## src/rtl/float_types_pkg.sv

```systemverilog
// Shared floating-point operand types for the unpack stage.
// Encodings keep ZERO / ZERO_RES at all-zero bits so a cleared payload reads as the reset state.
package float_types_pkg;

   typedef enum logic [2:0] {
      ZERO    = 3'd0,
      SUBNORM = 3'd1,
      NORMAL  = 3'd2,
      INF     = 3'd3,
      NAN     = 3'd4
   } fp_class_t;

   typedef enum logic [1:0] {
      ZERO_RES   = 2'd0,
      INF_OR_NAN = 2'd1,
      OK_state   = 2'd2
   } num_status_t;

   localparam int CLASS_W  = $bits(fp_class_t);
   localparam int STATUS_W = $bits(num_status_t);

   // Special operands dominate; otherwise a pair of zeros yields a zero result.
   function automatic num_status_t pair_status(input fp_class_t a_cls, input fp_class_t b_cls);
      num_status_t st;
      st = OK_state;
      if ((a_cls == INF) || (a_cls == NAN) || (b_cls == INF) || (b_cls == NAN)) begin
         st = INF_OR_NAN;
      end else if ((a_cls == ZERO) && (b_cls == ZERO)) begin
         st = ZERO_RES;
      end
      return st;
   endfunction

endpackage

```

## src/rtl/fp_classify.sv

```systemverilog
// Combinational per-operand classify/unpack: splits {sign, exp, frac}, restores the hidden bit.
// UNPACK_SUBNORM_EN keeps subnormals (exp forced to 1); otherwise they flush to signed zero.
module fp_classify
   import float_types_pkg::*;
#(
   parameter int EXP_W  = 8,
   parameter int MANT_W = 23
) (
   input  logic [EXP_W+MANT_W:0] i_op,
   output logic                  o_sign,
   output logic [EXP_W-1:0]      o_exp,
   output logic [MANT_W:0]       o_mant,
   output fp_class_t             o_class
);

   logic [EXP_W-1:0]  w_exp;
   logic [MANT_W-1:0] w_frac;
   logic              w_exp_zero;
   logic              w_exp_ones;
   logic              w_frac_zero;

   assign w_exp       = i_op[EXP_W+MANT_W-1:MANT_W];
   assign w_frac      = i_op[MANT_W-1:0];
   assign w_exp_zero  = (w_exp == '0);
   assign w_exp_ones  = &w_exp;
   assign w_frac_zero = (w_frac == '0);

   always_comb begin
      o_sign  = i_op[EXP_W+MANT_W];
      o_exp   = w_exp;
      o_mant  = {1'b1, w_frac};
      o_class = NORMAL;
      if (w_exp_ones) begin
         if (w_frac_zero) begin
            o_class = INF;
         end else begin
            o_class = NAN;
         end
      end else if (w_exp_zero) begin
         if (w_frac_zero) begin
            o_class = ZERO;
            o_exp   = '0;
            o_mant  = '0;
         end else begin
`ifdef UNPACK_SUBNORM_EN
            // Subnormal value is 0.frac * 2^(1-bias), so present it with exp=1 and no hidden bit.
            o_class = SUBNORM;
            o_exp   = EXP_W'(1);
            o_mant  = {1'b0, w_frac};
`else
            o_class = ZERO;
            o_exp   = '0;
            o_mant  = '0;
`endif
         end
      end
   end

endmodule

```

## src/rtl/unpack_stage.sv

```systemverilog
// Operand unpack stage: classifies both operands and buffers the result in a 2-entry skid buffer.
// Optional macro UNPACK_SUBNORM_EN (see fp_classify) selects subnormal support vs. flush-to-zero.
module unpack_stage
   import float_types_pkg::*;
#(
   parameter int EXP_W  = 8,
   parameter int MANT_W = 23,
   localparam int FP_W  = 1 + EXP_W + MANT_W
) (
   input  logic              clk_i,
   input  logic              rst_i,
   input  logic              valid_i,
   output logic              ready_o,
   input  logic [FP_W-1:0]   a_i,
   input  logic [FP_W-1:0]   b_i,
   output logic              valid_o,
   input  logic              ready_i,
   output logic              a_sign_o,
   output logic              b_sign_o,
   output logic [EXP_W-1:0]  a_exp_o,
   output logic [EXP_W-1:0]  b_exp_o,
   output logic [MANT_W:0]   a_mant_o,
   output logic [MANT_W:0]   b_mant_o,
   output fp_class_t         a_class_o,
   output fp_class_t         b_class_o,
   output num_status_t       num_status_o
);

   localparam int OP_W  = 1 + EXP_W + MANT_W + 1 + CLASS_W;
   localparam int PAY_W = 2 * OP_W + STATUS_W;

   logic              w_a_sign, w_b_sign;
   logic [EXP_W-1:0]  w_a_exp, w_b_exp;
   logic [MANT_W:0]   w_a_mant, w_b_mant;
   fp_class_t         w_a_class, w_b_class;
   num_status_t       w_status;
   logic [PAY_W-1:0]  w_new;
   logic              w_accept;

   logic [PAY_W-1:0]  r_out;
   logic [PAY_W-1:0]  r_skid;
   logic              r_valid;
   logic              r_skid_full;

   logic [CLASS_W-1:0]  w_a_cls_bits, w_b_cls_bits;
   logic [STATUS_W-1:0] w_st_bits;

   fp_classify #(.EXP_W(EXP_W), .MANT_W(MANT_W)) u_cls_a (
      .i_op    (a_i),
      .o_sign  (w_a_sign),
      .o_exp   (w_a_exp),
      .o_mant  (w_a_mant),
      .o_class (w_a_class)
   );

   fp_classify #(.EXP_W(EXP_W), .MANT_W(MANT_W)) u_cls_b (
      .i_op    (b_i),
      .o_sign  (w_b_sign),
      .o_exp   (w_b_exp),
      .o_mant  (w_b_mant),
      .o_class (w_b_class)
   );

   assign w_status = pair_status(w_a_class, w_b_class);
   assign w_new    = {w_a_sign, w_a_exp, w_a_mant, w_a_class,
                      w_b_sign, w_b_exp, w_b_mant, w_b_class, w_status};

   // Handshake: a beat moves on a rising edge only when valid and ready are both high there.
   // ready_o comes straight from the skid flag, so ready_i never reaches it combinationally.
   assign ready_o  = !r_skid_full;
   assign valid_o  = r_valid;
   assign w_accept = valid_i && ready_o;

   always_ff @(posedge clk_i or posedge rst_i) begin
      if (rst_i) begin
         r_valid     <= 1'b0;
         r_skid_full <= 1'b0;
         r_out       <= '0;
         r_skid      <= '0;
      end else if (!r_valid || ready_i) begin
         // Output slot is free or draining this edge; the older skid entry has priority.
         if (r_skid_full) begin
            r_out       <= r_skid;
            r_valid     <= 1'b1;
            r_skid_full <= 1'b0;
         end else if (w_accept) begin
            r_out   <= w_new;
            r_valid <= 1'b1;
         end else begin
            r_valid <= 1'b0;
         end
      end else if (w_accept) begin
         r_skid      <= w_new;
         r_skid_full <= 1'b1;
      end
   end

   assign {a_sign_o, a_exp_o, a_mant_o, w_a_cls_bits,
           b_sign_o, b_exp_o, b_mant_o, w_b_cls_bits, w_st_bits} = r_out;

   assign a_class_o    = fp_class_t'(w_a_cls_bits);
   assign b_class_o    = fp_class_t'(w_b_cls_bits);
   assign num_status_o = num_status_t'(w_st_bits);

endmodule

```

## config.mk

```make
export PLATFORM = ihp-sg13g2
export DESIGN_NAME = unpack_stage
export DESIGN_NICKNAME = d
export VERILOG_FILES = /design/src/rtl/float_types_pkg.sv /design/src/rtl/fp_classify.sv /design/src/rtl/unpack_stage.sv
export SDC_FILE = /design/constraint.sdc
export NUM_CORES = 1
export LEC_CHECK = 0
export ABC_AREA = 1
export BUFFER_PORTS_ARGS = -buffer_cell sg13g2_buf_4
export CORE_MARGIN = 22
export CORE_UTILIZATION = 45
export CTS_BUF_LIST = sg13g2_buf_2 sg13g2_buf_4 sg13g2_buf_8
export DETAILED_ROUTE_END_ITERATION = 12
export GPL_ROUTABILITY_DRIVEN = 0
export PLACE_DENSITY = 0.76
export SLEW_MARGIN = 20
export SYNTH_ARGS = -nofsm -noshare
export SYNTH_HDL_FRONTEND = slang
export SYNTH_SLANG_ARGS = --single-unit
```

## constraint.sdc

```tcl
create_clock -name clk_i -period 6.8 [get_ports clk_i]
set_input_delay 1.36 -clock clk_i [delete_from_list [all_inputs] [get_ports clk_i]]
set_output_delay 1.36 -clock clk_i [all_outputs]
set_load 0.02 [all_outputs]
```

==> impl_metrics.tcl, run 1 <==
set metrics [dict create \
    status "complete, but fails checks" \
    violations "max-fanout violations" \
    tap_cells 0 \
    start_util_pct 45.6 \
    placed_area_sq_mm 0.0148 \
    mostFrequentLayoutCells "dfrbpq_1, buf_4, inv_1" \
    fin_crit_ns 2.87 \
    cp-start-kind "input pin" \
    internal-power_mw 2.18 \
    tightestPinTransition_ns 0.324 \
    synth_cell_types 29 \
    ios 144 \
    synth-seq-cells 150 \
    cts.sinks 150 \
    setup_viol 0 \
    stdcell_area_sq_mm 0.0160 \
    post-route-drc-count 0 \
    yosysWarnings 1 \
    required_ns 6.97 \
    fillers 1480 \
    cts_setup_buffers 0 \
    dieArea_sq_mm 0.0451 \
    crit_fanout 7 \
    die_h_microns 212 \
    multi_input_area_sq_mm 0.00407 \
    p_per_area_mw_per_mm2 172 \
    port_buffers 143 \
    slew_violations 0 \
    syn_inst 751 \
    antenna_found_initial 0 \
    period_share_pct 42.2 \
    power_mw 2.75 \
    hold_viol_final 0 \
    clk_latency_ns 0.30 \
    synthesis.nets 819 \
    maxCapViolations 0 \
    clkTransAtPathRegs_ns 0.03 \
    yosysTopAreaCell "dfrbpq_1" \
    fmax_mhz 349 \
    seq_power_share_pct 55.2 \
    peakVddDrop_uv 4140 \
    cts_made_buffers 49 \
    grt_remaining_overflow 0 \
    finalWorstSetupSlack_ns 3.93 \
    endpoint_kind "flip-flop" \
    slew_headroom_pct 87.1 \
    ys.flop_type "dfrbpq_1" \
    cts_root_buffer "buf_8" \
    die_w_microns 212 \
    avgSynthCellArea_sq_um 17.0 \
    combPwrFrac_pct 15.4 \
    synth_area_sq_mm 0.0128 \
    core_sq_mm 0.0279 \
    clock_power_share_pct 29.4 \
    drv_fanout 1 \
    drtIter0Drc 193 \
    via_per_inst 5.88 \
    rsz0062_at_grt "false" \
    pre_cts_slack_ns 3.62 \
    ctsHoldBuffers 0 \
    cts_max_level 5 \
    antenna_left 0 \
    rows 44 \
    p_sw_mw 0.572 \
    syn2layout_area_growth_pct 25.7 \
    fin_setup_tns_ns 0 \
    hold_class "flip-flop to flip-flop" \
    grt_usage_pct 7.74 \
    dp.final_hpwl_microns 20300 \
    grt_pass1_wl_microns 40600 \
    drive_above_1_share_pct 21.0 \
    worstPathArrival_ns 3.03 \
    wl_per_cell_microns 26.1 \
    clock_skew_ns 0.00440 \
    cts_tree "built" \
    vias 5867 \
    synth_top_area_share_pct 57.6 \
    diodes 0 \
    switching_share_pct 20.8 \
    routed_wl_microns 26100 \
    critical_path_class "input pin to flip-flop" \
    synth.area.top_cells "dfrbpq_1, o21ai_1, nand2_1, inv_1, a21oi_1" \
    fin_nets 1057 \
    grt_max_degree 17 \
    cts_buffer_depth 3 \
    grt_pass1_vias 6212 \
    cts_resized 0 \
    ys_seq_area_share_pct 57.6 \
    dr.pass1.iters 4 \
    seqCellArea_sq_mm 0.00735 \
    p_leak_nw 861 \
    mostFrequentLayoutCell "dfrbpq_1" \
]
## registers in the layout (all words and copies together) (netlist names)
signal       count
r_out           74
r_skid          74
r_skid_full      1
valid_o          1
## worst paths after layout
kind / startpoint / to / slack (ns) / depth (start not counted)
max in group asynchronous: rst_i / r_out[66]$_DFFE_PP0P_ / 4.13 / 7
min reg2reg: r_skid[31]$_DFFE_PP0P_ / r_skid[31]$_DFFE_PP0P_ / 0.29 / 2
max: ready_i / r_skid[55]$_DFFE_PP0P_ / 3.93 / 14
max reg2reg: r_skid_full$_DFFE_PP0P_ / r_out[65]$_DFFE_PP0P_ / 4.78 / 8
min: r_skid[31]$_DFFE_PP0P_ / r_skid[31]$_DFFE_PP0P_ / 0.29 / 2
min in group asynchronous: rst_i / r_out[61]$_DFFE_PP0P_ / 1.42 / 2
## synthesized netlist by cell type (all sizes together), types with 3 or more instances
library cell / number
buf: 48
nor2b: 3
nor3: 3
nand3: 55
nand4: 7
a22oi: 50
o21ai: 87
dfrbpq: 150
mux2: 19
a21oi: 63
nand2: 109
nor2: 39
inv: 112
a21o: 3
## final cells by class
| type | count | share of cell area [%] |
|---|---|---|
| flip-flops and latches | 150 | 45.8 |
| multi-input cells | 441 | 25.4 |
| repair buffers | 235 | 17.1 |
| clock buffers | 49 | 7.21 |
| inverters | 112 | 4.11 |
| clock inverters | 10 | 0.340 |
## metrics by stage
stage               hold WS, ns  util [%]  instances
floorplan                 0.267         -        751
global placement          0.278      53.0        938
detailed placement        0.284      53.0        938
CTS                       0.293      57.4        997
global route              0.303      57.4        997
finish                    0.289      57.4        997
## logic make-up after synthesis
family	share of synthesized area, %
buf+inv	10.5
compound gates	15.4
mux	2.70
flops	57.6
simple gates	13.8
## worst max-delay path, cell delays in order
cell and delay, ns:
buf_4 0.06, nor2b_2 0.07, inv_2 0.05, nor2_2 0.07, inv_2 0.04, nor2_2 0.26, buf_1 0.20, buf_1 0.15
buf_1 0.15, buf_1 0.16, buf_1 0.14, buf_1 0.15, nand3_1 0.10, o21ai_1 0.06
## power by group through the flow
stage                     logic (mW)  clock network [mW]  registers, mW
after floorplan                0.187                   0           1.57
after global placement         0.421                   0           1.53
after detailed placement       0.429                   0           1.53
after CTS                      0.432               0.818           1.52
after global routing           0.469               0.860           1.54
final                          0.424               0.809           1.52
## layer usage
layer	track usage [%]	wire [microns]	up-vias
Metal1	-	-	3103
Metal2	18.4	13600	2701
Metal3	13.0	12300	63
Metal4	0.0593	212	0
Metal5	0	0	-
Power figures use the tool's default switching activity.
==> inputs of run 2 (changes only) <==
Settings changed: PLACE_DENSITY 0.76 to 0.79.
Clock period 6.8 ns to 2.43 ns, I/O delays scaled along.
==> impl_metrics.tcl, run 2 (same netlist as run 1, synthesis figures left out) <==
set metrics [dict create \
    status "complete, but fails checks" \
    violations "max-fanout violations" \
    cp-start-kind "flip-flop" \
    reg2reg_slack_ns 0.88 \
    grt_usage_pct 7.93 \
    cts_setup_buffers 0 \
    fin_nets 1064 \
    timing.rr.start "r_skid_full$_DFFE_PP0P_" \
    via_per_inst 5.88 \
    ctsHoldBuffers 0 \
    holdPathEnd "r_skid[69]$_DFFE_PP0P_" \
    reg.largest.list "r_out: 74 flops, r_skid: 74 flops" \
    drv_fanout 1 \
    grt_max_degree 17 \
    switching_share_pct 20.8 \
    tap_cells 0 \
    mostFrequentLayoutCell "dfrbpq_1" \
    cts_max_level 5 \
    endpoint_kind "flip-flop" \
    required_ns 2.60 \
    drtIter0Drc 327 \
    wl_per_cell_microns 26.2 \
    seq_power_share_pct 55.1 \
    cts_made_buffers 49 \
    grt_pass1_wl_microns 41300 \
    slew_headroom_pct 87.2 \
    min_from "r_skid[69]$_DFFE_PP0P_" \
    peakVddDrop_uv 9580 \
    p_sw_mw 1.60 \
    vias 5900 \
    fin_crit_ns 1.55 \
    tightestPinTransition_ns 0.322 \
    cts_buffer_depth 3 \
    worstPathArrival_ns 1.72 \
    cts_root_buffer "buf_8" \
    wl_metal4_microns 491 \
    dr.pass1.iters 4 \
    clock_power_share_pct 29.4 \
    whs_path_depth 2 \
    hold_viol_final 0 \
    grt_pass1_vias 6314 \
    fin_setup_tns_ns 0 \
    clkTransAtPathRegs_ns 0.03 \
    rsz0062_at_grt "false" \
    port_buffers 143 \
    die_h_microns 212 \
    reg2reg_depth 7 \
    antenna_found_initial 0 \
    diodes 0 \
    fmax_mhz 647 \
    r2r-end "r_out[59]$_DFFE_PP0P_" \
    grt_remaining_overflow 0 \
    cts.sinks 150 \
    ios 144 \
    hold_class "flip-flop to flip-flop" \
    combPwrFrac_pct 15.5 \
    slew_violations 0 \
    antenna_left 0 \
    clock_skew_ns 0.00362 \
    period_share_pct 63.6 \
    post-route-drc-count 0 \
    cts_resized 0 \
    drive_above_1_share_pct 21.2 \
    wl_metal2_microns 13600 \
    clk_latency_ns 0.30 \
    metal3_length_microns 12300 \
    die_w_microns 212 \
    fillers 1487 \
    internal-power_mw 6.11 \
    holdWs_ns 0.284 \
    rows 44 \
    syn2layout_area_growth_pct 26.1 \
    dp.final_hpwl_microns 20500 \
    p_per_area_mw_per_mm2 479 \
    start_util_pct 45.6 \
    routed_wl_microns 26300 \
    p_leak_nw 857 \
    cts_tree "built" \
    core_sq_mm 0.0279 \
    dieArea_sq_mm 0.0451 \
    setup_viol 0 \
    mostFrequentLayoutCells "dfrbpq_1, buf_4, inv_1" \
    maxCapViolations 0 \
    crit_fanout 8 \
    critical_path_class "flip-flop to flip-flop" \
]
## run 2: cell count changes in the layout (fill, tap and decap cells not counted)
cell,before,now
buf_1,92,96
buf_2,0,3
inv_1,116,115
inv_2,2,3
## run 2: layer usage
| layer | share of wire, % | track usage, % |
|---|---|---|
| Metal2 | 52 | 18.8 |
| Metal3 | 47 | 13.5 |
| Metal4 | 1.9 | 0.0297 |
| Metal5 | 0 | 0 |
## run 2: per-stage QoR
step                      setup WS [ns]  util [%]  cells  total power [mW]  area (sq um)
after CTS                         0.839      57.6   1004              7.77         16100
after floorplan                   0.432         -    751              4.91         12800
final                             0.884      57.6   1004              7.71         16100
after global placement            0.644      53.2    945              5.45         14900
after global routing              0.684      57.6   1004              8.04         16100
after detailed placement          0.614      53.2    945              5.49         14900
## run 2: cell type report
cell class | instances | area (sq um) | share of cell area (%)
multi-input cells | 441 | 4070 | 25.3
repair buffers | 242 | 2800 | 17.4
clock buffers | 49 | 1160 | 7.18
clock inverters | 10 | 54.4 | 0.338
inverters | 112 | 660 | 4.11
flip-flops and latches | 150 | 7350 | 45.7
## run 2: worst max path at each step
stage	startpoint	slack, ns	end	depth (start not counted)
finish	r_skid_full$_DFFE_PP0P_	0.88	r_out[59]$_DFFE_PP0P_	7
global route	r_skid_full$_DFFE_PP0P_	0.68	r_out[54]$_DFFE_PP0P_	7
CTS	r_skid_full$_DFFE_PP0P_	0.84	r_out[59]$_DFFE_PP0P_	7
detailed placement	ready_i	0.61	r_skid[55]$_DFFE_PP0P_	10
global placement	ready_i	0.64	r_skid[54]$_DFFE_PP0P_	10
floorplan	rst_i	0.43	r_out[0]$_DFFE_PP0P_	1
## run 2: worst max-delay path: stages, from the launching register on
cell      delay [ns]
dfrbpq_1        0.21
buf_1           0.18
buf_1           0.22
buf_1           0.19
buf_1           0.20
buf_1           0.20
a21oi_1         0.11
a22oi_1         0.09
## run 2: power by group through the flow
stage          clock network, mW  logic, mW  registers (mW)
2_1_floorplan                  0      0.525            4.38
5_1_grt                     2.42       1.32            4.30
3_5_place_dp                   0       1.21            4.28
4_1_cts                     2.30       1.21            4.26
6_report                    2.26       1.20            4.25
3_3_place_gp                   0       1.18            4.27
